Note: the PDK is modified. The flow below ran on IHP SG13G2 with a modified .lib file, in which the cells' delays, pin capacitances and power were randomly rescaled. The results are therefore not those of the original IHP SG13G2. The other PDK files (.lef, .gds, wire RC) are unchanged.

File: src/rtl/quad_dec.sv
// quad_dec: quadrature decoder turning encoder phases A/B into step/direction pulses and a wrapping position count.
// Ports: i_clk clock, i_rstn sync active-low reset, i_a/i_b async encoder phases,
//        i_clr clears o_cnt, i_err_clr clears sticky o_err,
//        o_step one-cycle step pulse, o_ud last direction (1=up), o_cnt position, o_err illegal-transition flag.
// Build option: define QDEC_X1_EN for x1 decoding (only S10->S00 up and S00->S10 down step); default is x4.
module quad_dec #(
    parameter int CNT_W       = 16,
    parameter int SYNC_STAGES = 2,
    parameter int FILT_LEN    = 4
) (
    input  logic             i_clk,
    input  logic             i_rstn,
    input  logic             i_a,
    input  logic             i_b,
    input  logic             i_clr,
    input  logic             i_err_clr,
    output logic             o_step,
    output logic             o_ud,
    output logic [CNT_W-1:0] o_cnt,
    output logic             o_err
);
    localparam int FW = $clog2(FILT_LEN + 1);
    localparam logic [FW-1:0] FL = FW'(FILT_LEN);

    // low two bits of each phase state are the filtered {A,B}
    typedef enum logic [2:0] {
        S00  = 3'b000,
        S01  = 3'b001,
        S11  = 3'b011,
        S10  = 3'b010,
        INIT = 3'b100
    } state_t;

    state_t st, nxt;
    logic [SYNC_STAGES-1:0] sa, sb;
    logic [1:0] sy, f;
    logic [FW-1:0] fc [2];
    logic [FW-1:0] stab;
    logic step_n, ud_n, err_n, up;

    assign sy = {sa[SYNC_STAGES-1], sb[SYNC_STAGES-1]};

    // position of a phase pair along the up sequence 00,01,11,10
    function automatic logic [1:0] gidx(input logic [1:0] ab);
        return {ab[1], ab[1] ^ ab[0]};
    endfunction

    always_ff @(posedge i_clk) begin
        if (!i_rstn) begin
            sa    <= '0;
            sb    <= '0;
            f     <= '0;
            fc[0] <= '0;
            fc[1] <= '0;
            stab  <= '0;
        end else begin
            sa <= {sa[SYNC_STAGES-2:0], i_a};
            sb <= {sb[SYNC_STAGES-2:0], i_b};
            for (int i = 0; i < 2; i++) begin
                if (sy[i] == f[i])
                    fc[i] <= '0;
                else if (fc[i] == FL) begin
                    f[i]  <= sy[i];
                    fc[i] <= '0;
                end else
                    fc[i] <= fc[i] + 1'b1;
            end
            // cycles both filters have been settled; releases INIT
            stab <= (sy != f) ? '0 : (stab == FL) ? stab : stab + 1'b1;
        end
    end

    always_ff @(posedge i_clk) begin
        if (!i_rstn) begin
            st     <= INIT;
            o_step <= 1'b0;
            o_ud   <= 1'b1;
            o_cnt  <= '0;
            o_err  <= 1'b0;
        end else begin
            st     <= nxt;
            o_step <= step_n;
            o_ud   <= ud_n;
            o_cnt  <= i_clr ? '0 : step_n ? (ud_n ? o_cnt + 1'b1 : o_cnt - 1'b1) : o_cnt;
            o_err  <= err_n | (o_err & ~i_err_clr);
        end
    end

    always_comb begin
        nxt    = st;
        step_n = 1'b0;
        ud_n   = o_ud;
        err_n  = 1'b0;
        up     = gidx(f) == gidx(st[1:0]) + 2'd1;
        if (st == INIT) begin
            if (stab == FL) nxt = state_t'({1'b0, f});
        end else if (f != st[1:0]) begin
            nxt = state_t'({1'b0, f});
            if ((f ^ st[1:0]) == 2'b11)
                err_n = 1'b1;
            else begin
`ifdef QDEC_X1_EN
                step_n = (st == S10 && f == 2'b00) || (st == S00 && f == 2'b10);
`else
                step_n = 1'b1;
`endif
                ud_n = step_n ? up : o_ud;
            end
        end
    end
endmodule
File: config.mk
export PLATFORM = ihp-sg13g2
export DESIGN_NAME = quad_dec
export DESIGN_NICKNAME = d
export VERILOG_FILES = /design/src/rtl/quad_dec.sv
export SDC_FILE = /design/constraint.sdc
export NUM_CORES = 1
export LEC_CHECK = 0
export BUFFER_PORTS_ARGS = -buffer_cell sg13g2_buf_2
export CAP_MARGIN = 20
export CORE_AREA = 24 24 143 146
export DETAILED_ROUTE_END_ITERATION = 16
export DIE_AREA = 0 0 167 170
export GPL_ROUTABILITY_DRIVEN = 0
export GPL_TIMING_DRIVEN = 0
export LIB_FILES = /design/modified/sg13g2_stdcell_typ_1p20V_25C.lib
export SKIP_CTS_REPAIR_TIMING = 1
export SYNTH_ARGS = -nofsm -noshare
export SYNTH_HDL_FRONTEND = slang
export SYNTH_SLANG_ARGS = --single-unit
File: constraint.sdc
create_clock -name i_clk -period 1.9 [get_ports i_clk]
set_input_delay 0.19 -clock i_clk [delete_from_list [all_inputs] [get_ports i_clk]]
set_output_delay 0.19 -clock i_clk [all_outputs]
set_load 0.01 [all_outputs]
File: ihp-sg13g2_excerpts/config.mk
# From ihp-sg13g2/config.mk (excerpt)
# The design's config.mk overrides what is set with ?=.
export DONT_USE_CELLS += \
sg13g2_lgcp_1 \
sg13g2_sighold \
sg13g2_slgcp_1 \
sg13g2_dfrbp_2
export IO_PLACER_V ?= Metal2
export IO_PLACER_H ?= Metal3
export MIN_ROUTING_LAYER    ?= Metal2
export MAX_ROUTING_LAYER    ?= Metal5
File: ihp-sg13g2_excerpts/tech.lef
# From ihp-sg13g2/lef/sg13g2_tech.lef (excerpt)
LAYER Metal2
  TYPE ROUTING ;
  DIRECTION VERTICAL ;
  PITCH 0.48 ;
  WIDTH 0.20 ;
END Metal2
LAYER Metal3
  TYPE ROUTING ;
  DIRECTION HORIZONTAL ;
  PITCH 0.42 ;
  WIDTH 0.20 ;
END Metal3
LAYER Metal4
  TYPE ROUTING ;
  DIRECTION VERTICAL ;
  PITCH 0.48 ;
  WIDTH 0.20 ;
END Metal4
LAYER Metal5
  TYPE ROUTING ;
  DIRECTION HORIZONTAL ;
  PITCH 0.42 ;
  WIDTH 0.20 ;
END Metal5
# From ihp-sg13g2/lef/sg13g2_stdcell.lef (excerpt)
SITE CoreSite
  CLASS CORE ;
  SIZE 0.48 BY 3.78 ;
END CoreSite
File: ihp-sg13g2_excerpts/setRC.tcl
# From ihp-sg13g2/setRC.tcl (excerpt)
# kohm/um and pF/um, for estimates until the routed wires are extracted.
set_layer_rc -layer Metal2 -resistance 2.53519E-03 -capacitance 1.69121E-04
set_layer_rc -layer Metal3 -resistance 1.54329E-03 -capacitance 1.82832E-04
set_layer_rc -layer Metal4 -resistance 6.31424E-04 -capacitance 1.66454E-04
set_layer_rc -layer Metal5 -resistance 6.84051E-04 -capacitance 8.57431E-05
set_wire_rc -signal -resistance 2.07259E-03 -capacitance 1.73072E-04
set_wire_rc -clock -resistance 2.48603E-03 -capacitance 1.44812E-04
File: ihp-sg13g2_excerpts/modified/cells.lib
/* Modified .lib (not the original IHP SG13G2 values) */
/* An excerpt, not the whole library; the values are the modified ones that the flow read. Cells:
   for some kinds of gate, the type with the most instances after synthesis of the first run. Some
   cells of the worst setup path after synthesis of the first run are included. Delay tables are
   given for some arcs of that path, cut to the rows and columns near its slews and loads. Where
   several tables fit an arc's edges, the slowest sets its delay; tables that set no delay on this
   path are left out. The other tables are samples, cut to their first index points. Everything else
   is left out. */
/* /design/modified/sg13g2_stdcell_typ_1p20V_25C.lib (modified) */
library (sg13g2_stdcell_typ_1p20V_25C) {
  delay_model : table_lookup;
  capacitive_load_unit (1,pf);
  leakage_power_unit : "1pW";
  time_unit : "1ns";
  voltage_unit : "1V";
  nom_voltage : 1.2;
  power_lut_template (POWER_7x7ds1) {
    variable_1 : input_transition_time;
    variable_2 : total_output_net_capacitance;
  }
  lu_table_template (TIMING_DELAY_7x7ds1) {
    variable_1 : input_net_transition;
    variable_2 : total_output_net_capacitance;
  }
  power_lut_template (passive_POWER_7x1ds1) {
    variable_1 : input_transition_time;
  }
  cell (sg13g2_a21oi_1) {
    area : 9.072;
    cell_leakage_power : 85.8578;
    pin (Y) {
      direction : "output";
      function : "!((A1*A2)+B1)";
    }
    pin (A1) {
      direction : "input";
      capacitance : 0.00210974;
    }
    pin (A2) {
      direction : "input";
      capacitance : 0.00213464;
    }
    pin (B1) {
      direction : "input";
      capacitance : 0.0020148;
    }
  }
  cell (sg13g2_a21oi_2) {
    area : 14.5152;
    pin (Y) {
      direction : "output";
      function : "!((A1*A2)+B1)";
      timing () {
        related_pin : "A2";
        timing_sense : negative_unate;
        timing_type : combinational;
        cell_rise (TIMING_DELAY_7x7ds1) {
          index_1 ("0.0186, 0.0966, 0.174");
          index_2 ("0.001, 0.0468, 0.078");
          values ( \
            "0.0928116, 0.338016, 0.502416", \
            "0.142958, 0.398318, 0.56295", \
            "0.172054, 0.448978, 0.615293" \
          );
        }
      }
    }
    pin (A1) {
      direction : "input";
      capacitance : 0.00406913;
    }
    pin (A2) {
      direction : "input";
      capacitance : 0.0042562;
    }
    pin (B1) {
      direction : "input";
      capacitance : 0.00394808;
    }
  }
  cell (sg13g2_and2_1) {
    area : 9.072;
    cell_leakage_power : 104.584;
    pin (X) {
      direction : "output";
      function : "(A*B)";
      timing () {
        related_pin : "A";
        timing_sense : positive_unate;
        timing_type : combinational;
        cell_rise (TIMING_DELAY_7x7ds1) {
          index_1 ("0.0186, 0.0966, 0.174");
          index_2 ("0.001, 0.0234, 0.039");
          values ( \
            "0.0875127, 0.178308, 0.235996", \
            "0.130003, 0.222083, 0.279671", \
            "0.157887, 0.251057, 0.308943" \
          );
        }
      }
    }
    pin (A) {
      direction : "input";
      capacitance : 0.00246628;
    }
    pin (B) {
      direction : "input";
      capacitance : 0.00246004;
    }
  }
  cell (sg13g2_buf_1) {
    area : 7.2576;
    cell_leakage_power : 133.484;
    pin (X) {
      direction : "output";
      function : "A";
    }
    pin (A) {
      direction : "input";
      capacitance : 0.00169754;
    }
  }
  cell (sg13g2_buf_16) {
    area : 45.36;
    pin (X) {
      direction : "output";
      function : "A";
      timing () {
        related_pin : "A";
        timing_sense : positive_unate;
        timing_type : combinational;
        cell_rise (TIMING_DELAY_7x7ds1) {
          index_1 ("0.0186, 0.0966");
          index_2 ("0.001, 0.3744");
          values ( \
            "0.11082, 0.257285", \
            "0.185348, 0.334176" \
          );
        }
      }
    }
    pin (A) {
      direction : "input";
      capacitance : 0.0127874;
    }
  }
  cell (sg13g2_dfrbpq_1) {
    area : 48.9888;
    cell_leakage_power : 684.091;
    pin (Q) {
      direction : "output";
      function : "IQ";
      timing () {
        related_pin : "CLK";
        timing_sense : non_unate;
        timing_type : rising_edge;
        cell_rise (TIMING_DELAY_7x7ds1) {
          index_1 ("0.0186, 0.0966, 0.174");
          index_2 ("0.001, 0.0234");
          values ( \
            "0.187574, 0.265867", \
            "0.23266, 0.311642", \
            "0.263462, 0.3423" \
          );
        }
      }
    }
    pin (CLK) {
      direction : "input";
      capacitance : 0.00207726;
      internal_power () {
        rise_power (passive_POWER_7x1ds1) {
          index_1 ("0.0186, 0.0966");
          values ( \
            "0.00961072, 0.00927463" \
          );
        }
      }
    }
    pin (D) {
      direction : "input";
      capacitance : 0.00106471;
    }
    pin (RESET_B) {
      direction : "input";
      capacitance : 0.00381499;
    }
    ff (IQ,IQN) {
      clear : "RESET_B'";
      clocked_on : "CLK";
      next_state : "D";
    }
  }
  cell (sg13g2_inv_1) {
    area : 5.4432;
    cell_leakage_power : 71.8236;
    pin (Y) {
      direction : "output";
      function : "!(A)";
      timing () {
        related_pin : "A";
        timing_sense : negative_unate;
        timing_type : combinational;
        cell_rise (TIMING_DELAY_7x7ds1) {
          index_1 ("0.0186, 0.0966");
          index_2 ("0.001, 0.0234");
          values ( \
            "0.0292019, 0.120554", \
            "0.0565634, 0.180878" \
          );
        }
      }
    }
    pin (A) {
      direction : "input";
      capacitance : 0.00235131;
    }
  }
  cell (sg13g2_mux2_2) {
    area : 19.9584;
    cell_leakage_power : 318.571;
    pin (X) {
      direction : "output";
      function : "(!S*A0)+(S*A1)";
      timing () {
        related_pin : "S";
        timing_sense : negative_unate;
        timing_type : combinational;
        when : "(A0 * !A1)";
        cell_fall (TIMING_DELAY_7x7ds1) {
          index_1 ("0.0186, 0.0966");
          index_2 ("0.001, 0.0468");
          values ( \
            "0.188753, 0.281494", \
            "0.228114, 0.321152" \
          );
        }
      }
      internal_power () {
        related_pin : "S";
        rise_power (POWER_7x7ds1) {
          index_1 ("0.0186, 0.0966");
          index_2 ("0.001, 0.0468");
          values ( \
            "0.0110359, 0.0116988", \
            "0.0110078, 0.0116239" \
          );
        }
      }
    }
    pin (A0) {
      direction : "input";
      capacitance : 0.00268892;
    }
    pin (A1) {
      direction : "input";
      capacitance : 0.00278901;
    }
    pin (S) {
      direction : "input";
      capacitance : 0.00489091;
    }
  }
  cell (sg13g2_nand2_1) {
    area : 7.2576;
    cell_leakage_power : 134.055;
    pin (Y) {
      direction : "output";
      function : "!(A*B)";
    }
    pin (A) {
      direction : "input";
      capacitance : 0.00285707;
    }
    pin (B) {
      direction : "input";
      capacitance : 0.00294834;
    }
  }
  cell (sg13g2_nand3_1) {
    area : 9.072;
    pin (Y) {
      direction : "output";
      function : "!(A*B*C)";
      timing () {
        related_pin : "C";
        timing_sense : negative_unate;
        timing_type : combinational;
        cell_fall (TIMING_DELAY_7x7ds1) {
          index_1 ("0.0186, 0.0966");
          index_2 ("0.001, 0.0234");
          values ( \
            "0.0622947, 0.209839", \
            "0.0903533, 0.243902" \
          );
        }
      }
    }
    pin (A) {
      direction : "input";
      capacitance : 0.00285097;
    }
    pin (B) {
      direction : "input";
      capacitance : 0.0029794;
    }
    pin (C) {
      direction : "input";
      capacitance : 0.00294938;
    }
  }
  cell (sg13g2_nor2_1) {
    area : 7.2576;
    cell_leakage_power : 106.971;
    pin (Y) {
      direction : "output";
      function : "!(A+B)";
      timing () {
        related_pin : "A";
        timing_sense : negative_unate;
        timing_type : combinational;
        cell_rise (TIMING_DELAY_7x7ds1) {
          index_1 ("0.0186, 0.0966, 0.174");
          index_2 ("0.001, 0.0234, 0.039");
          values ( \
            "0.0750867, 0.309521, 0.470226", \
            "0.117443, 0.365232, 0.526477", \
            "0.140458, 0.413841, 0.577143" \
          );
        }
      }
    }
    pin (A) {
      direction : "input";
      capacitance : 0.00310149;
    }
    pin (B) {
      direction : "input";
      capacitance : 0.00297744;
    }
  }
  cell (sg13g2_o21ai_1) {
    area : 9.072;
    cell_leakage_power : 170.964;
    pin (Y) {
      direction : "output";
      function : "!((A1+A2)*B1)";
      timing () {
        related_pin : "A1";
        timing_sense : negative_unate;
        timing_type : combinational;
        cell_rise (TIMING_DELAY_7x7ds1) {
          index_1 ("0.0186, 0.0966");
          index_2 ("0.001, 0.0234");
          values ( \
            "0.0949149, 0.31755", \
            "0.135395, 0.363565" \
          );
        }
      }
    }
    pin (A1) {
      direction : "input";
      capacitance : 0.00340527;
    }
    pin (A2) {
      direction : "input";
      capacitance : 0.00337401;
    }
    pin (B1) {
      direction : "input";
      capacitance : 0.00324173;
    }
  }
  cell (sg13g2_or3_1) {
    area : 12.7008;
    cell_leakage_power : 101.196;
    pin (X) {
      direction : "output";
      function : "(A+B+C)";
      timing () {
        related_pin : "C";
        timing_sense : positive_unate;
        timing_type : combinational;
        cell_rise (TIMING_DELAY_7x7ds1) {
          index_1 ("0.0186, 0.0966, 0.174");
          index_2 ("0.001, 0.0234");
          values ( \
            "0.0693713, 0.150702", \
            "0.113956, 0.196392", \
            "0.141967, 0.225859" \
          );
        }
      }
      internal_power () {
        related_pin : "C";
        rise_power (POWER_7x7ds1) {
          index_1 ("0.0186, 0.0966, 0.174");
          index_2 ("0.001, 0.0234");
          values ( \
            "0.00461457, 0.00498384", \
            "0.00438815, 0.00466333", \
            "0.00433192, 0.00451381" \
          );
        }
      }
    }
    pin (A) {
      direction : "input";
      capacitance : 0.00230886;
    }
    pin (B) {
      direction : "input";
      capacitance : 0.00224959;
    }
    pin (C) {
      direction : "input";
      capacitance : 0.00213874;
    }
  }
  cell (sg13g2_tiehi) {
    area : 7.2576;
    cell_leakage_power : 67.3567;
    pin (L_HI) {
      direction : "output";
      function : "1";
    }
  }
  cell (sg13g2_xnor2_1) {
    area : 14.5152;
    cell_leakage_power : 204.505;
    pin (Y) {
      direction : "output";
      function : "!(A^B)";
      timing () {
        related_pin : "A";
        timing_sense : non_unate;
        timing_type : combinational;
        cell_rise (TIMING_DELAY_7x7ds1) {
          index_1 ("0.0186, 0.0966");
          index_2 ("0.001, 0.0234, 0.039");
          values ( \
            "0.0679951, 0.233019, 0.345434", \
            "0.102422, 0.273229, 0.386099" \
          );
        }
      }
    }
    pin (A) {
      direction : "input";
      capacitance : 0.00539692;
    }
    pin (B) {
      direction : "input";
      capacitance : 0.00488478;
    }
  }
}
Results with the modified .lib:
== After elaboration in Yosys (flattened, before gate mapping) ==
Memory sizes are Yosys's and may differ from the RTL's.
Index checks and enable logic that the tools add are counted.

* Add/subtract/negate cells: 6
* $mul: 0
* Divide/modulo/power cells: 0
* Order comparisons: 0
* Eq/ne operators: 11
* Shift-type cells: 0
* Muxes and demuxes: 42
* Bitwise operators: 15
* Reduce and logical (&&, ||, !) cells: 6

{| class="wikitable"
|+ Operators by type and width
! kind !! number
|-
| 2-to-1 mux 1 bit || 32
|-
| 2-to-1 mux 3 bit || 9
|-
| adder 16 x 1 -> 16 bit, second input constant || 1
|-
| 2-to-1 mux 16 bit || 1
|-
| subtractor 16 x 1 -> 16 bit, second input constant || 1
|-
| == test 3 bit, second input constant || 4
|-
| adder 3 x 1 -> 3 bit, second input constant || 3
|-
| bitwise OR 1 bit || 7
|-
| AND reduction 2 bit || 3
|-
| inequality test 2 bit || 2
|-
| NOT 1 bit || 4
|-
| OR reduction 2 bit || 2
|-
| adder 2 x 1 -> 2 bit, second input constant || 1
|-
| == test 1 bit || 2
|-
| == test 2 bit || 1
|-
| == test 2 bit, second input constant || 1
|-
| inequality test 2 bit, second input constant || 1
|-
| nonzero test 2 bit || 1
|-
| bitwise XOR 1 bit || 2
|-
| bitwise XOR 2 bit || 1
|-
| AND 1 bit || 1
|}

* Register bits after elaboration: 31
* Latch bits: 0
* RAM bits: 6
* ROM bits: 0
* Bits of input ports: 6
* Output and inout port bits: 19
* Memories: 1

{| class="wikitable"
|+ Memories
! name !! words !! width !! read ports !! clocked after Yosys merged registers in !! wr ports !! line !! text
|-
| fc || 2 || 3 || 2 || 0 || 2 || 37 || <nowiki>logic [FW-1:0] fc [2];</nowiki>
|}

== Longest topological paths before layout ==
Gate-level depths: netlist of the first run.

* Depth after elaboration: 7
* Gate-level depth with buffers: 9

== Worst setup path after synthesis of the first run ==
Ideal clock, no wire load.

* Path type: reg-to-reg
* Start: register st[1]
* End: register o_cnt[14]
* Setup time: 0.175 ns
* Data arrival time: 1.910 ns
* Required time: 1.725 ns
* Slack: -0.185 ns
* Stages on the path, launching flop included: 10
* Period minus slack after synthesis: 2.085 ns
* Cell sequence: dfrbpq_1 -> buf_16 -> or3_1 -> nand3_1 -> a221oi_1 -> buf_8 -> buf_16 -> mux2_2 -> or3_1 -> a21oi_2

* Cells in the longest elaborated chain, start to end: 7
* Elaborated cells on any way between the ends: 14
* Those cells by class: add/sub: 1; eq/ne: 4; mux: 7; bitwise: 2

{| class="wikitable"
|+ RTL lines
! what !! line !! text
|-
| start: declaration || 34 || <nowiki>state_t st, nxt;</nowiki>
|-
| start signal: assignment || 81 || <nowiki>st <= nxt;</nowiki>
|-
| bitwise XOR 1 bit || 45 || <nowiki>return {ab[1], ab[1] ^ ab[0]};</nowiki>
|-
| adder 2 x 1 -> 2 bit || 94 || <nowiki>up = gidx(f) == gidx(st[1:0]) + 2'd1;</nowiki>
|-
| == test 2 bit || 94 ||
|-
| 2-to-1 mux 1 bit || 99 || <nowiki>if ((f ^ st[1:0]) == 2'b11)</nowiki>
|-
| 2-to-1 mux 1 bit || 97 || <nowiki>end else if (f != st[1:0]) begin</nowiki>
|-
| 2-to-1 mux 1 bit || 95 || <nowiki>if (st == INIT) begin</nowiki>
|-
| 2-to-1 mux 16 bit || 84 || <nowiki>o_cnt <= i_clr ? '0 : step_n ? (ud_n ? o_cnt + 1'b1 : o_cnt - 1'b1) : o_cnt;</nowiki>
|-
| end signal: assignment || 84 ||
|-
| end: declaration || 19 || <nowiki>output logic [CNT_W-1:0] o_cnt,</nowiki>
|}

Parallel ways exist; a longest one is shown, timed or not.
A chain may end at the register's enable or synchronous reset.

== Worst setup path after layout of the first run ==
* Start: register f[0]
* End: register o_cnt[3]

* Cells in the longest elaborated chain, start to end: 6
* Elaborated cells on any way between the ends: 12
* Those cells by class: eq/ne: 3; mux: 7; bitwise: 2

{| class="wikitable"
|+ RTL lines
! what !! line !! text
|-
| start: declaration || 36 || <nowiki>logic [1:0] sy, f;</nowiki>
|-
| start signal: indexed assignment || 63 || <nowiki>f[i] <= sy[i];</nowiki>
|-
| bitwise XOR 1 bit / bitwise XOR 2 bit (equally long branches) || 45, 99 ||
|-
| == test 2 bit (on tied branches) || 94, 99 ||
|-
| 2-to-1 mux 1 bit || 99 ||
|-
| 2-to-1 mux 1 bit || 97 ||
|-
| 2-to-1 mux 1 bit || 95 ||
|-
| 2-to-1 mux 16 bit || 84 ||
|}

Parallel ways exist; a longest one is shown, timed or not.

== Cells and area after synthesis of the first run, for the excerpt's cell types ==
{| class="wikitable"
|+ Cells by type
! cell type !! number !! total area (µm²)
|-
| dfrbpq_1 || 37 || 1812.6
|-
| nand2_1 || 19 || 137.9
|-
| nor2_1 || 18 || 130.6
|-
| o21ai_1 || 15 || 136.1
|-
| or3_1 || 14 || 177.8
|-
| a21oi_1 || 14 || 127.0
|-
| mux2_2 || 13 || 259.5
|-
| and2_1 || 11 || 99.8
|-
| xnor2_1 || 7 || 101.6
|-
| a21oi_2 || 6 || 87.1
|-
| nand3_1 || 6 || 54.4
|-
| buf_1 || 5 || 36.3
|-
| inv_1 || 4 || 21.8
|-
| buf_16 || 2 || 90.7
|-
| tiehi || 1 || 7.3
|-
| other types (22) || 72 || 869.1
|-
| total || 244 || 4149.5
|}

== Slew, load and delay along the worst setup path after synthesis of the first run ==
Ideal clock, no wire load.

* Path type: reg-to-reg
* Launch clock arrival: 0.0000 ns

{| class="wikitable"
|+ Arcs
! cell type !! arc !! edge in and out !! slew at the input (ns) !! load (pF) !! cell delay (ns)
|-
| dfrbpq_1 || CLK -> Q || rise -> rise || 0.0000 || 0.0130 || 0.2187
|-
| buf_16 || A -> X || rise -> rise || 0.0759 || 0.0338 || 0.1786
|-
| or3_1 || C -> X || rise -> rise || 0.0495 || 0.0031 || 0.0946
|-
| nand3_1 || C -> Y || rise -> fall || 0.0330 || 0.0021 || 0.0746
|-
| a221oi_1 || A2 -> Y || fall -> rise || 0.0628 || 0.0065 || 0.3372
|-
| buf_8 || A -> X || rise -> rise || 0.2760 || 0.0426 || 0.3154
|-
| buf_16 || A -> X || rise -> rise || 0.0899 || 0.0468 || 0.1972
|-
| mux2_2 || S -> X || rise -> fall || 0.0568 || 0.0052 || 0.2166
|-
| or3_1 || C -> X || fall -> fall || 0.0506 || 0.0042 || 0.1661
|-
| a21oi_2 || A2 -> Y || fall -> rise || 0.0472 || 0.0011 || 0.1115
|}

* Data arrival time: 1.9103 ns
* Required time: 1.7249 ns
* Slack: -0.1854 ns

Results with the modified .lib:
==> key figures, run 1 <==
Logic synthesis
  – Yosys cell types: 37
  – Cells taking the most area after synthesis: dfrbpq_1 (44%), mux2_2 (6.3%), or3_1 (4.3%)
  – Cells after synthesis: 244
  – Biggest area consumer among synthesized cells: dfrbpq_1
  – Most common cell in the netlist: dfrbpq_1
  – Synth Register Bits: 37
  – Synth Area per Inst: 17.01 µm²
  – Primary FF master, synth: dfrbpq_1
  – Sequential element share of the synthesized area: 43.68%
  – Cell area after synthesis: 4150 µm²
  – Yosys warns: 1
  – Top cell type's share of synthesized area: 43.68%
  – Synth cell count leaders: dfrbpq_1 (37), nand2_1 (19), nor2_1 (18)

Routing
  – DRC errors left: 0
  – 1st-pass router iterations: 4
  – Initial drt markers: 87
  – DR vias/cell: 5.351
  – Total Wirelength: 7253 µm
  – Post-DRT Antenna Nets: 0
  – Avg WL per Cell: 21.02 µm
  – DR vias: 1846

Floorplan
  – Die Ht: 170 µm
  – Die area: 28390 µm²
  – IO Count: 25
  – Core area: 13890 µm²
  – Starting density of the core: 29.87%
  – Row Count: 31
  – Die width: 167 µm
  – Tapcells: 0

CTS
  – # clock sinks: 37
  – TritonCTS clock tree: built
  – Clk buf depth: 2
  – Cell chosen for the clock root: buf_4
  – H-tree lvl count: 3
  – Insertion delay to the later sink of the worst-skew pair: 470 ps
  – Clock transition at path regs: 80 ps
  – CTS Buf Count: 9

GRT
  – Vias in the first global route: 1861
  – Largest net degree at the start of global routing: 9
  – Initial antenna violation count: 0
  – GRT Residual Overflow: 0
  – All-Layer GR Usage: 3.480%
  – First-pass GRT wire length: 11230 µm

Worst setup path
  – Crit-path max cell delay: 360 ps
  – Worst path bufs/invs: 5
  – Largest delay contributor family on the critical path: buffers and inverters
  – WP data arrival: 2690 ps
  – Crit path cell chain: buf_8 > buf_16 > nand2_2 > nand3_1 > a221oi_1 > buf_8 > buf_16 > buf_16 > mux2_2 > o21ai_1 > a21oi_2
  – CP max stage cell: a221oi_1
  – CP max FO: 8
  – Cell repeated most along the worst path: buf_16
  – CP Capture Type: register
  – Data required time of the worst path: 2190 ps
  – Type of origin of the critical path: register
  – Crit Path Category: reg2reg

Timing
  – Tcrit/Tclk final: 126.7%
  – Least-Margin Pin Slew: 409.3 ps
  – Setup Viol. Count Final: 18
  – Relative slew slack: 83.68%
  – Final worst-path setup slack: -507.8 ps
  – Final Hold Vio Count: 0
  – Slew Viols, Final: 0
  – Clk_skew: 12.47 ps
  – Maximum clock frequency: 415.3 MHz
  – Max-fanout violation count: 0
  – Hold WS: 128.7 ps
  – Clock period minus worst slack: 2408 ps
  – Unrepaired setup endpoints after global routing: yes

Layout
  – Share of cells above drive strength 1: 25.51%
  – Diode count: 0
  – Multi-input logic area: 2041 µm²
  – FF+latch area: 1818 µm²
  – Post-layout net count: 346
  – Area grow syn2layout: 28.38%
  – Fin util: 38.34%
  – Fillcell total: 890

Status
  – Failing checks: negative setup slack
  – Outcome: finished, violations left

Place
  – DP HPWL: 5431 µm
  – Pre-CTS WS: -1256 ps
  – I/O Buffers: 23

Power and ir drop
  – VDD IR-drop max: 2157 µV
  – Cell Pwr Density: 252.2 nW/µm²
  – P_leak: 660.5 nW
  – Power Total: 1.344 mW

Flow run
  – MaxCap Viol Count: 0

Min path
  – Hold Path Class: in2reg
-- state kept, by name, indices dropped and copies added (netlist names) --
signal / flops
fc: 6
sb: 2
st: 3
f: 2
o_cnt: 16
stab: 3
o_ud: 1
o_step: 1
sa: 2
o_err: 1
-- cell type report --
| type | instances | area share [%] |
|---|---|---|
| Buffer | 16 | 5.654 |
| Clock buffer | 13 | 2.997 |
| Clock inverter | 3 | 0.3065 |
| Inverter | 6 | 0.7493 |
| Multi-Input combinational cell | 183 | 38.32 |
| Sequential cell | 37 | 34.13 |
| Tie cell | 37 | 5.041 |
| Timing Repair Buffer | 50 | 12.81 |
-- worst paths after layout --
check                                  startpoint  cells after the start  slack [ps]                     end
worst max-delay path            f[0]$_SDFFE_PN0P_                     11        -510   o_cnt[3]$_SDFFE_PP0P_
worst min-delay path                        i_clr                      3         130  o_cnt[10]$_SDFFE_PP0P_
worst min register to register   sb[0]$_SDFF_PN0_                      1         350        sb[1]$_SDFF_PN0_
worst max register to register  f[0]$_SDFFE_PN0P_                     11        -510   o_cnt[3]$_SDFFE_PP0P_
-- logic make-up (layout without fill, tap and decap cells) --
kind of cell	after synthesis	in the layout	synth area share (%)
buffers and inverters	23	88	7.871
xor gates and xnor gates	12	12	4.198
other	1	37	0.1749
DFF	37	37	43.68
and+or+nand+nor	116	116	26.50
muxes	18	18	8.439
AOI/OAI and AO/OA	37	37	9.139
-- placed cells by master (no fill, tap or decap), drive strengths merged --
cell and count:
mux2 18, nand3 6, nand2b 8, xor2 5
or3 14, and3 3, or4 1, dfrbpq 37
nor3 11, xnor2 7, a221oi 2, nor2 18
and2 11, nand4 5, dlygate4sd3 2, nor4 2
nand3b 2, o21ai 15, inv 9, tiehi 37
a21oi 20, nor2b 13, nand2 19, or2 3
buf 77
-- per-stage QoR --
stage	instances	area, µm²	setup TNS, ps
finish	345	5327	-6491
global route	345	5327	-9075
CTS	329	4881	-17560
detailed placement	313	4705	-16800
global placement	303	4632	-3177
floorplan	280	4424	-776.1
-- power by group --
group,switching (mW),total (mW),internal (mW)
combinational,0.0214,0.0394,0.0180
sequential,0.00469,0.913,0.908
clock,0.168,0.391,0.222
-- routing by layer --
metal / vias to the layer above / track usage, % / routed length [µm]
Metal3: 18 / 5.274 / 2935
Metal1: 1025 / - / -
Metal5: - / 0 / 0
Metal2: 803 / 9.116 / 4239
Metal4: 0 / 0 / 78
-- worst reg2reg max path, delay by kind of cell, from the launching register on --
kind	cells	stage delay (ps)
buffers and inverters	5	970
AO/OA/AOI/OAI	3	670
flip-flops	1	250
multiplexers	1	220
AND/OR/NAND/NOR	2	120
Power figures use the tool's default switching activity.
==> inputs of run 2 (changes only) <==
ABC_AREA = 1   (was default)
CORE_AREA = 24 24 138 152   (was 24 24 143 146)
DIE_AREA = 0 0 162 176   (was 0 0 167 170)
Results with the modified .lib:
==> key figures, run 2 <==
Timing
  – Clk_skew: 12.04 ps (-0.4313 ps)
  – Hold WS: 189.5 ps (+60.76 ps)
  – Clock period minus worst slack: 2776 ps (+368.0 ps)
  – Least-Margin Pin Slew: 417.5 ps (+8.207 ps)
  – Setup tns final: -8732 ps (-2241 ps)
  – Setup Viol. Count Final: 16 (-2)
  – Max-fanout violation count: 0 (unchanged)
  – Unrepaired setup endpoints after global routing: yes
  – Final Hold Vio Count: 0 (unchanged)
  – Relative slew slack: 83.35% (-0.33 points)
  – Maximum clock frequency: 360.3 MHz (-13%)
  – Final worst-path setup slack: -875.8 ps (-368.0 ps)
  – Slew Viols, Final: 0 (unchanged)
  – Tcrit/Tclk final: 146.1% (+19 points)

CTS
  – Clk buf depth: 2 (unchanged)
  – Clock transition at path regs: 80 ps (about the same)
  – CTS Buf Count: 9 (unchanged)
  – Insertion delay to the later sink of the worst-skew pair: 480 ps (about the same)
  – Cell chosen for the clock root: buf_4
  – # clock sinks: 37 (unchanged)
  – TritonCTS clock tree: built
  – H-tree lvl count: 3 (unchanged)

Floorplan
  – Die Ht: 176 µm (+3.5%)
  – IO Count: 25 (unchanged)
  – Core area: 14190 µm² (+2.1%)
  – Die width: 162 µm (-3.0%)
  – Starting density of the core: 29.46% (-0.41 points)
  – Row Count: 33 (+6.5%)
  – Die area: 28510 µm² (+0.43%)
  – Tapcells: 0 (unchanged)

Routing
  – Metal2 wire length: 4356 µm (+2.8%)
  – DR vias: 2042 (+11%)
  – Total Wirelength: 7719 µm (+6.4%)
  – DRC errors left: 0 (unchanged)
  – DR WL Metal3: 3062 µm (+4.3%)
  – Avg WL per Cell: 18.21 µm (-13%)
  – DR vias/cell: 4.816 (-10%)
  – 1st-pass router iterations: 5 (+1)
  – Post-DRT Antenna Nets: 0 (unchanged)
  – Metal4 WL: 300 µm (+280%)
  – Initial drt markers: 129 (+48%)

Logic synthesis
  – Cells after synthesis: 321 (+32%)
  – Sequential element share of the synthesized area: 43.36% (-0.32 points)
  – Yosys cell types: 19 (-49%)
  – Most common cell in the netlist: nand2_1
  – Synth cell count leaders: nand2_1 (83), inv_1 (74), dfrbpq_1 (37)
  – Cell area after synthesis: 4180 µm² (+0.74%)
  – Primary FF master, synth: dfrbpq_1
  – Biggest area consumer among synthesized cells: dfrbpq_1
  – Synth Register Bits: 37 (unchanged)
  – Top cell type's share of synthesized area: 43.36% (-0.32 points)
  – Yosys warns: 1 (unchanged)
  – Cells taking the most area after synthesis: dfrbpq_1 (43%), nand2_1 (14%), inv_1 (9.6%)
  – Synth Area per Inst: 13.02 µm² (-23%)

Min path
  – Hold Path Class: in2reg

Worst setup path
  – Crit Path Category: reg2reg
  – CP max FO: 8 (unchanged)
  – WP data arrival: 3130 ps (+440 ps)
  – CP Capture Type: register
  – Crit path cell chain: xor2_1 > nand2_1 > nand3_1 > buf_8 > nand2_2 > nand2_2 > buf_8 > nand2_2 > nand3_1 > nand3_1 > nand3_1 > nand3_1 > buf_1 > nand2_2 > o21ai_1 > buf_1 > xor2_1 > a21o_1 > inv_1
  – Data required time of the worst path: 2250 ps (+60 ps)
  – CP max stage cell: dfrbpq_2
  – Largest delay contributor family on the critical path: simple AND/OR/NAND/NOR gates
  – Cell repeated most along the worst path: nand3_1
  – Type of origin of the critical path: register
  – Worst path bufs/invs: 5 (unchanged)
  – Crit-path max cell delay: 270 ps (-90 ps)

Layout
  – FF+latch area: 1820 µm² (about the same)
  – Post-Layout Cell Count: 424 (+23%)
  – Multi-input logic area: 1847 µm² (-9.5%)
  – Most frequent cells in the layout: nand2_1 (73), inv_1 (72), tiehi (37), nand3_1 (33), dfrbpq_1 (33)
  – Reg with most FFs: o_cnt
  – Fillcell total: 928 (+4.3%)
  – Share of cells above drive strength 1: 16.75% (-8.8 points)
  – Commonest non-fill, non-tap cell in the layout: nand2_1
  – Post-layout net count: 429 (+24%)
  – Biggest regs: o_cnt x16, fc x6
  – Area grow syn2layout: 30.64%
  – Diode count: 0 (unchanged)
  – Largest register FFs: 16 (unchanged)

GRT
  – Largest net degree at the start of global routing: 9 (unchanged)
  – First-pass GRT wire length: 11790 µm (+5.0%)
  – All-Layer GR Usage: 3.662% (+0.18 points)
  – Initial antenna violation count: 0 (unchanged)
  – GRT Residual Overflow: 0 (unchanged)
  – Vias in the first global route: 1982 (+6.5%)

Power and ir drop
  – Power Total: 1.317 mW (-2.0%)
  – P_leak: 676.4 nW (+2.4%)
  – Cell Pwr Density: 241.1 nW/µm² (-4.4%)
  – VDD IR-drop max: 3117 µV (+44%)

Status
  – Outcome: finished, violations left
  – Failing checks: negative setup slack

Place
  – DP HPWL: 5615 µm (+3.4%)
  – # placed instances: 388 (+24%)
  – I/O Buffers: 23 (unchanged)
  – Pre-CTS WS: -1592 ps (-335.8 ps)

Flow run
  – MaxCap Viol Count: 0 (unchanged)
## run 2: cell types whose count changed in the layout (fill, tap and decap cells not counted), moves of 12 or more
cell / previous run / this run
inv_1: 7 / 72
mux2_2: 13 / 0
nand2_1: 17 / 73
nand2_2: 2 / 15
nand3_1: 6 / 33
nor2_1: 17 / 0
nor2b_1: 12 / 0
or3_1: 14 / 0
## run 2: cell families (layout without fill, tap and decap cells)
group,Yosys count,in the layout,share of synthesized area [%]
AOI/OAI and AO/OA,36,36,8.681
other,1,37,0.1736
xor gates and xnor gates,22,22,7.639
buffers and inverters,86,153,13.15
and+or+nand+nor,139,139,27.00
DFF,37,37,43.36
## run 2: metal layers
metal,GRT usage (%),share of wire [%]
Metal5,0,0
Metal4,0,3.9
Metal3,5.793,40
Metal2,9.223,56
## run 2: path summary, 6_finish.rpt
check                                         from                    end  slack, ps  cells after the start
worst min-delay path                        i_rstn      f[0]$_SDFFE_PN0P_        190                      4
worst max-delay path            st[1]$_SDFFE_PN0P_  o_cnt[6]$_SDFFE_PP0P_       -880                     19
worst max register to register  st[1]$_SDFFE_PN0P_  o_cnt[6]$_SDFFE_PP0P_       -880                     19
worst min register to register    sa[0]$_SDFF_PN0_       sa[1]$_SDFF_PN0_        320                      2
## run 2: metrics by stage
| stage | cell area (µm²) | utilization, % |
|---|---|---|
| floorplan | 4442 | - |
| global placement | 4650 | 32.77 |
| detailed placement | 4708 | 33.18 |
| CTS | 4855 | 34.22 |
| global route | 5461 | 38.49 |
| finish | 5461 | 38.49 |
## run 2: cell type report
cell class,count,share of cell area [%]
Timing Repair Buffer,57,13.65
Buffer,8,3.455
Clock inverter,3,0.2990
Multi-Input combinational cell,197,33.82
Sequential cell,37,33.32
Clock buffer,9,2.392
Inverter,76,8.140
Tie cell,37,4.917
## run 2: worst register-to-register path, stage by stage (launching register included)
cell      delay [ps]
dfrbpq_2         270
xor2_1           160
nand2_1           70
nand3_1          110
buf_8            200
nand2_2           50
nand2_2           70
buf_8            190
nand2_2           50
nand3_1          110
nand3_1           90
nand3_1          150
nand3_1           90
buf_1            180
nand2_2           70
o21ai_1          190
buf_1            240
xor2_1           140
a21o_1           200
inv_1             40
## run 2: power by group
part | switching (mW) | internal (mW)
clock | 0.163 | 0.197
combinational | 0.0259 | 0.0183
sequential | 0.00293 | 0.909
total | 0.192 | 1.12
==> inputs of run 3 (changes only) <==
CAP_MARGIN = 25   (was 20)
PLACE_DENSITY = 0.45   (was default)
Results with the modified .lib:
==> key figures, run 3 (same netlist as run 2, synthesis figures left out) <==
Timing
  – Setup Viol. Count Final: 15 (-1)
  – Final worst-path setup slack: -865.6 ps (+10.17 ps)
  – Slew Viols, Final: 0 (unchanged)
  – Clk_skew: 11.35 ps (-0.6882 ps)
  – Hold WS: 181.2 ps (-8.294 ps)
  – Tcrit/Tclk final: 145.6% (-0.54 points)
  – Clock period minus worst slack: 2766 ps (-10.17 ps)
  – Final Hold Vio Count: 0 (unchanged)
  – Unrepaired setup endpoints after global routing: yes
  – Maximum clock frequency: 361.6 MHz (+0.37%)
  – Least-Margin Pin Slew: 454.4 ps (+36.92 ps)
  – Setup tns final: -7838 ps (+893.7 ps)
  – Max-fanout violation count: 0 (unchanged)
  – Relative slew slack: 81.88% (-1.5 points)

Routing
  – Total Wirelength: 7638 µm (-1.0%)
  – DR WL Metal3: 3183 µm (+4.0%)
  – Metal2 wire length: 4418 µm (+1.4%)
  – DRC errors left: 0 (unchanged)
  – 1st-pass router iterations: 4 (-1)
  – Initial drt markers: 89 (-31%)
  – Avg WL per Cell: 17.76 µm (-2.4%)
  – Post-DRT Antenna Nets: 0 (unchanged)
  – DR vias: 1950 (-4.5%)
  – DR vias/cell: 4.535 (-5.8%)
  – Metal4 WL: 35 µm (-88%)

Layout
  – Most frequent cells in the layout: nand2_1 (76), inv_1 (73), tiehi (37)
  – Share of cells above drive strength 1: 15.35% (-1.4 points)
  – Post-Layout Cell Count: 430 (+1.4%)
  – Diode count: 0 (unchanged)
  – Largest register FFs: 16 (unchanged)
  – Biggest regs: o_cnt x16, fc x6
  – Commonest non-fill, non-tap cell in the layout: nand2_1
  – Fin util: 36.95% (-1.5 points)
  – Final Instance Area: 5244 µm² (-4.0%)
  – Fillcell total: 980 (+5.6%)
  – Post-layout net count: 435 (+1.4%)
  – Area grow syn2layout: 25.43%
  – Reg with most FFs: o_cnt

Power and ir drop
  – Power Total: 1.323 mW (+0.49%)
  – Cell Pwr Density: 252.4 nW/µm² (+4.7%)
  – VDD IR-drop max: 1815 µV (-42%)
  – P_leak: 673.2 nW (-0.47%)

Worst setup path
  – Crit. Startpoint: f[1]$_SDFFE_PN0P_
  – Crit-path max cell delay: 290 ps (+20 ps)
  – Data required time of the worst path: 2260 ps (about the same)
  – Crit path cell chain: xor2_1 > nand2_1 > nand3_1 > buf_8 > nand2_2 > nand2_2 > buf_8 > inv_4 > buf_8 > buf_8 > nand2_2 > nand2_1 > inv_1 > nand2_2 > nand3_1 > nand2_2 > nand2_2 > nand2_2 > buf_1 > o21ai_1 > xor2_1 > o21ai_1 > inv_1
  – Cell repeated most along the worst path: nand2_2
  – Worst Setup EP: o_cnt[12]$_SDFFE_PP0P_
  – Setup slack, reg-to-reg: -870 ps (about the same)
  – CP max FO: 8 (unchanged)
  – Worst path bufs/invs: 8 (+3)
  – Worst Reg-to-Reg Cells: 23 (+4)
  – WP data arrival: 3120 ps (about the same)
  – Type of origin of the critical path: register
  – RR Startpoint: f[1]$_SDFFE_PN0P_
  – Largest delay contributor family on the critical path: buffers and inverters
  – CP max stage cell: dfrbpq_2
  – CP Capture Type: register
  – R2R Path End: o_cnt[12]$_SDFFE_PP0P_
  – Stages on worst setup path: 23 (+4)
  – Crit Path Category: reg2reg

CTS
  – Insertion delay to the later sink of the worst-skew pair: 490 ps (about the same)
  – # clock sinks: 37 (unchanged)
  – Clk buf depth: 2 (unchanged)
  – Cell chosen for the clock root: buf_4
  – Clock transition at path regs: 90 ps (about the same)
  – H-tree lvl count: 3 (unchanged)
  – TritonCTS clock tree: built
  – CTS Buf Count: 9 (unchanged)

GRT
  – First-pass GRT wire length: 12120 µm (+2.8%)
  – GRT Residual Overflow: 0 (unchanged)
  – Initial antenna violation count: 0 (unchanged)
  – All-Layer GR Usage: 3.839% (+0.18 points)
  – Largest net degree at the start of global routing: 9 (unchanged)
  – Vias in the first global route: 1959 (-1.2%)

Flow run
  – MaxCap Viol Count: 0 (unchanged)

Status
  – Failing checks: negative setup slack
  – Outcome: finished, violations left

Floorplan
  – Die width: 162 µm (unchanged)
  – Die area: 28510 µm² (unchanged)
  – Row Count: 33 (unchanged)
  – Core area: 14190 µm² (unchanged)
  – Starting density of the core: 29.46% (unchanged)
  – IO Count: 25 (unchanged)
  – Die Ht: 176 µm (unchanged)
  – Tapcells: 0 (unchanged)

Place
  – # placed instances: 388 (unchanged)
  – DP HPWL: 5664 µm (+0.86%)
  – I/O Buffers: 23 (unchanged)
  – Area after DPL: 4708 µm² (unchanged)
  – Pre-CTS WS: -1579 ps (+12.53 ps)

Min path
  – Hold Path Class: in2reg
-- run 3: worst min path at each step --
stage,start,slack (ps),to,cells after the start
global route,i_rstn,180,f[0]$_SDFFE_PN0P_,4
global placement,sa[0]$_SDFF_PN0_,300,sa[1]$_SDFF_PN0_,2
detailed placement,sa[0]$_SDFF_PN0_,300,sa[1]$_SDFF_PN0_,2
finish,i_rstn,180,f[0]$_SDFFE_PN0P_,4
floorplan,i_a,290,sa[0]$_SDFF_PN0_,2
CTS,i_b,-100,sb[0]$_SDFF_PN0_,3
-- run 3: routing by layer --
layer   share of wire (%)  vias to the layer above  GRT usage (%)
Metal3                 42                       10          6.002
Metal4               0.46                        0              0
Metal2                 58                      762          9.761
Metal1                  -                     1178              -
Metal5                  0                        -              0
-- run 3: power by group --
| group | switching, mW | internal [mW] |
|---|---|---|
| Clock | 0.170 | 0.197 |
| Sequential | 0.00303 | 0.909 |
| Combinational | 0.0261 | 0.0182 |
| Total | 0.199 | 1.12 |
-- run 3: worst reg2reg max path, stage delays in order (launching register included) --
cell      delay [ps]
dfrbpq_2         290
xor2_1           190
nand2_1           90
nand3_1           70
buf_8            180
nand2_2           60
nand2_2           50
buf_8            180
inv_4             70
buf_8            170
buf_8            180
nand2_2           50
nand2_1           60
inv_1             70
nand2_2           70
nand3_1           60
nand2_2           70
nand2_2           40
nand2_2           60
buf_1            150
o21ai_1          160
xor2_1           170
o21ai_1          100
inv_1             50
-- run 3: final cells by class --
type,instances,area (µm²),share of cell area (%)
Clock buffer,9,130.6,2.491
Sequential cell,37,1820,34.71
Clock inverter,3,16.33,0.3114
Buffer,8,123.4,2.353
Multi-Input combinational cell,197,1836,35.02
Tie cell,37,268.5,5.121
Timing Repair Buffer,63,613.3,11.70
Inverter,76,435.5,8.304
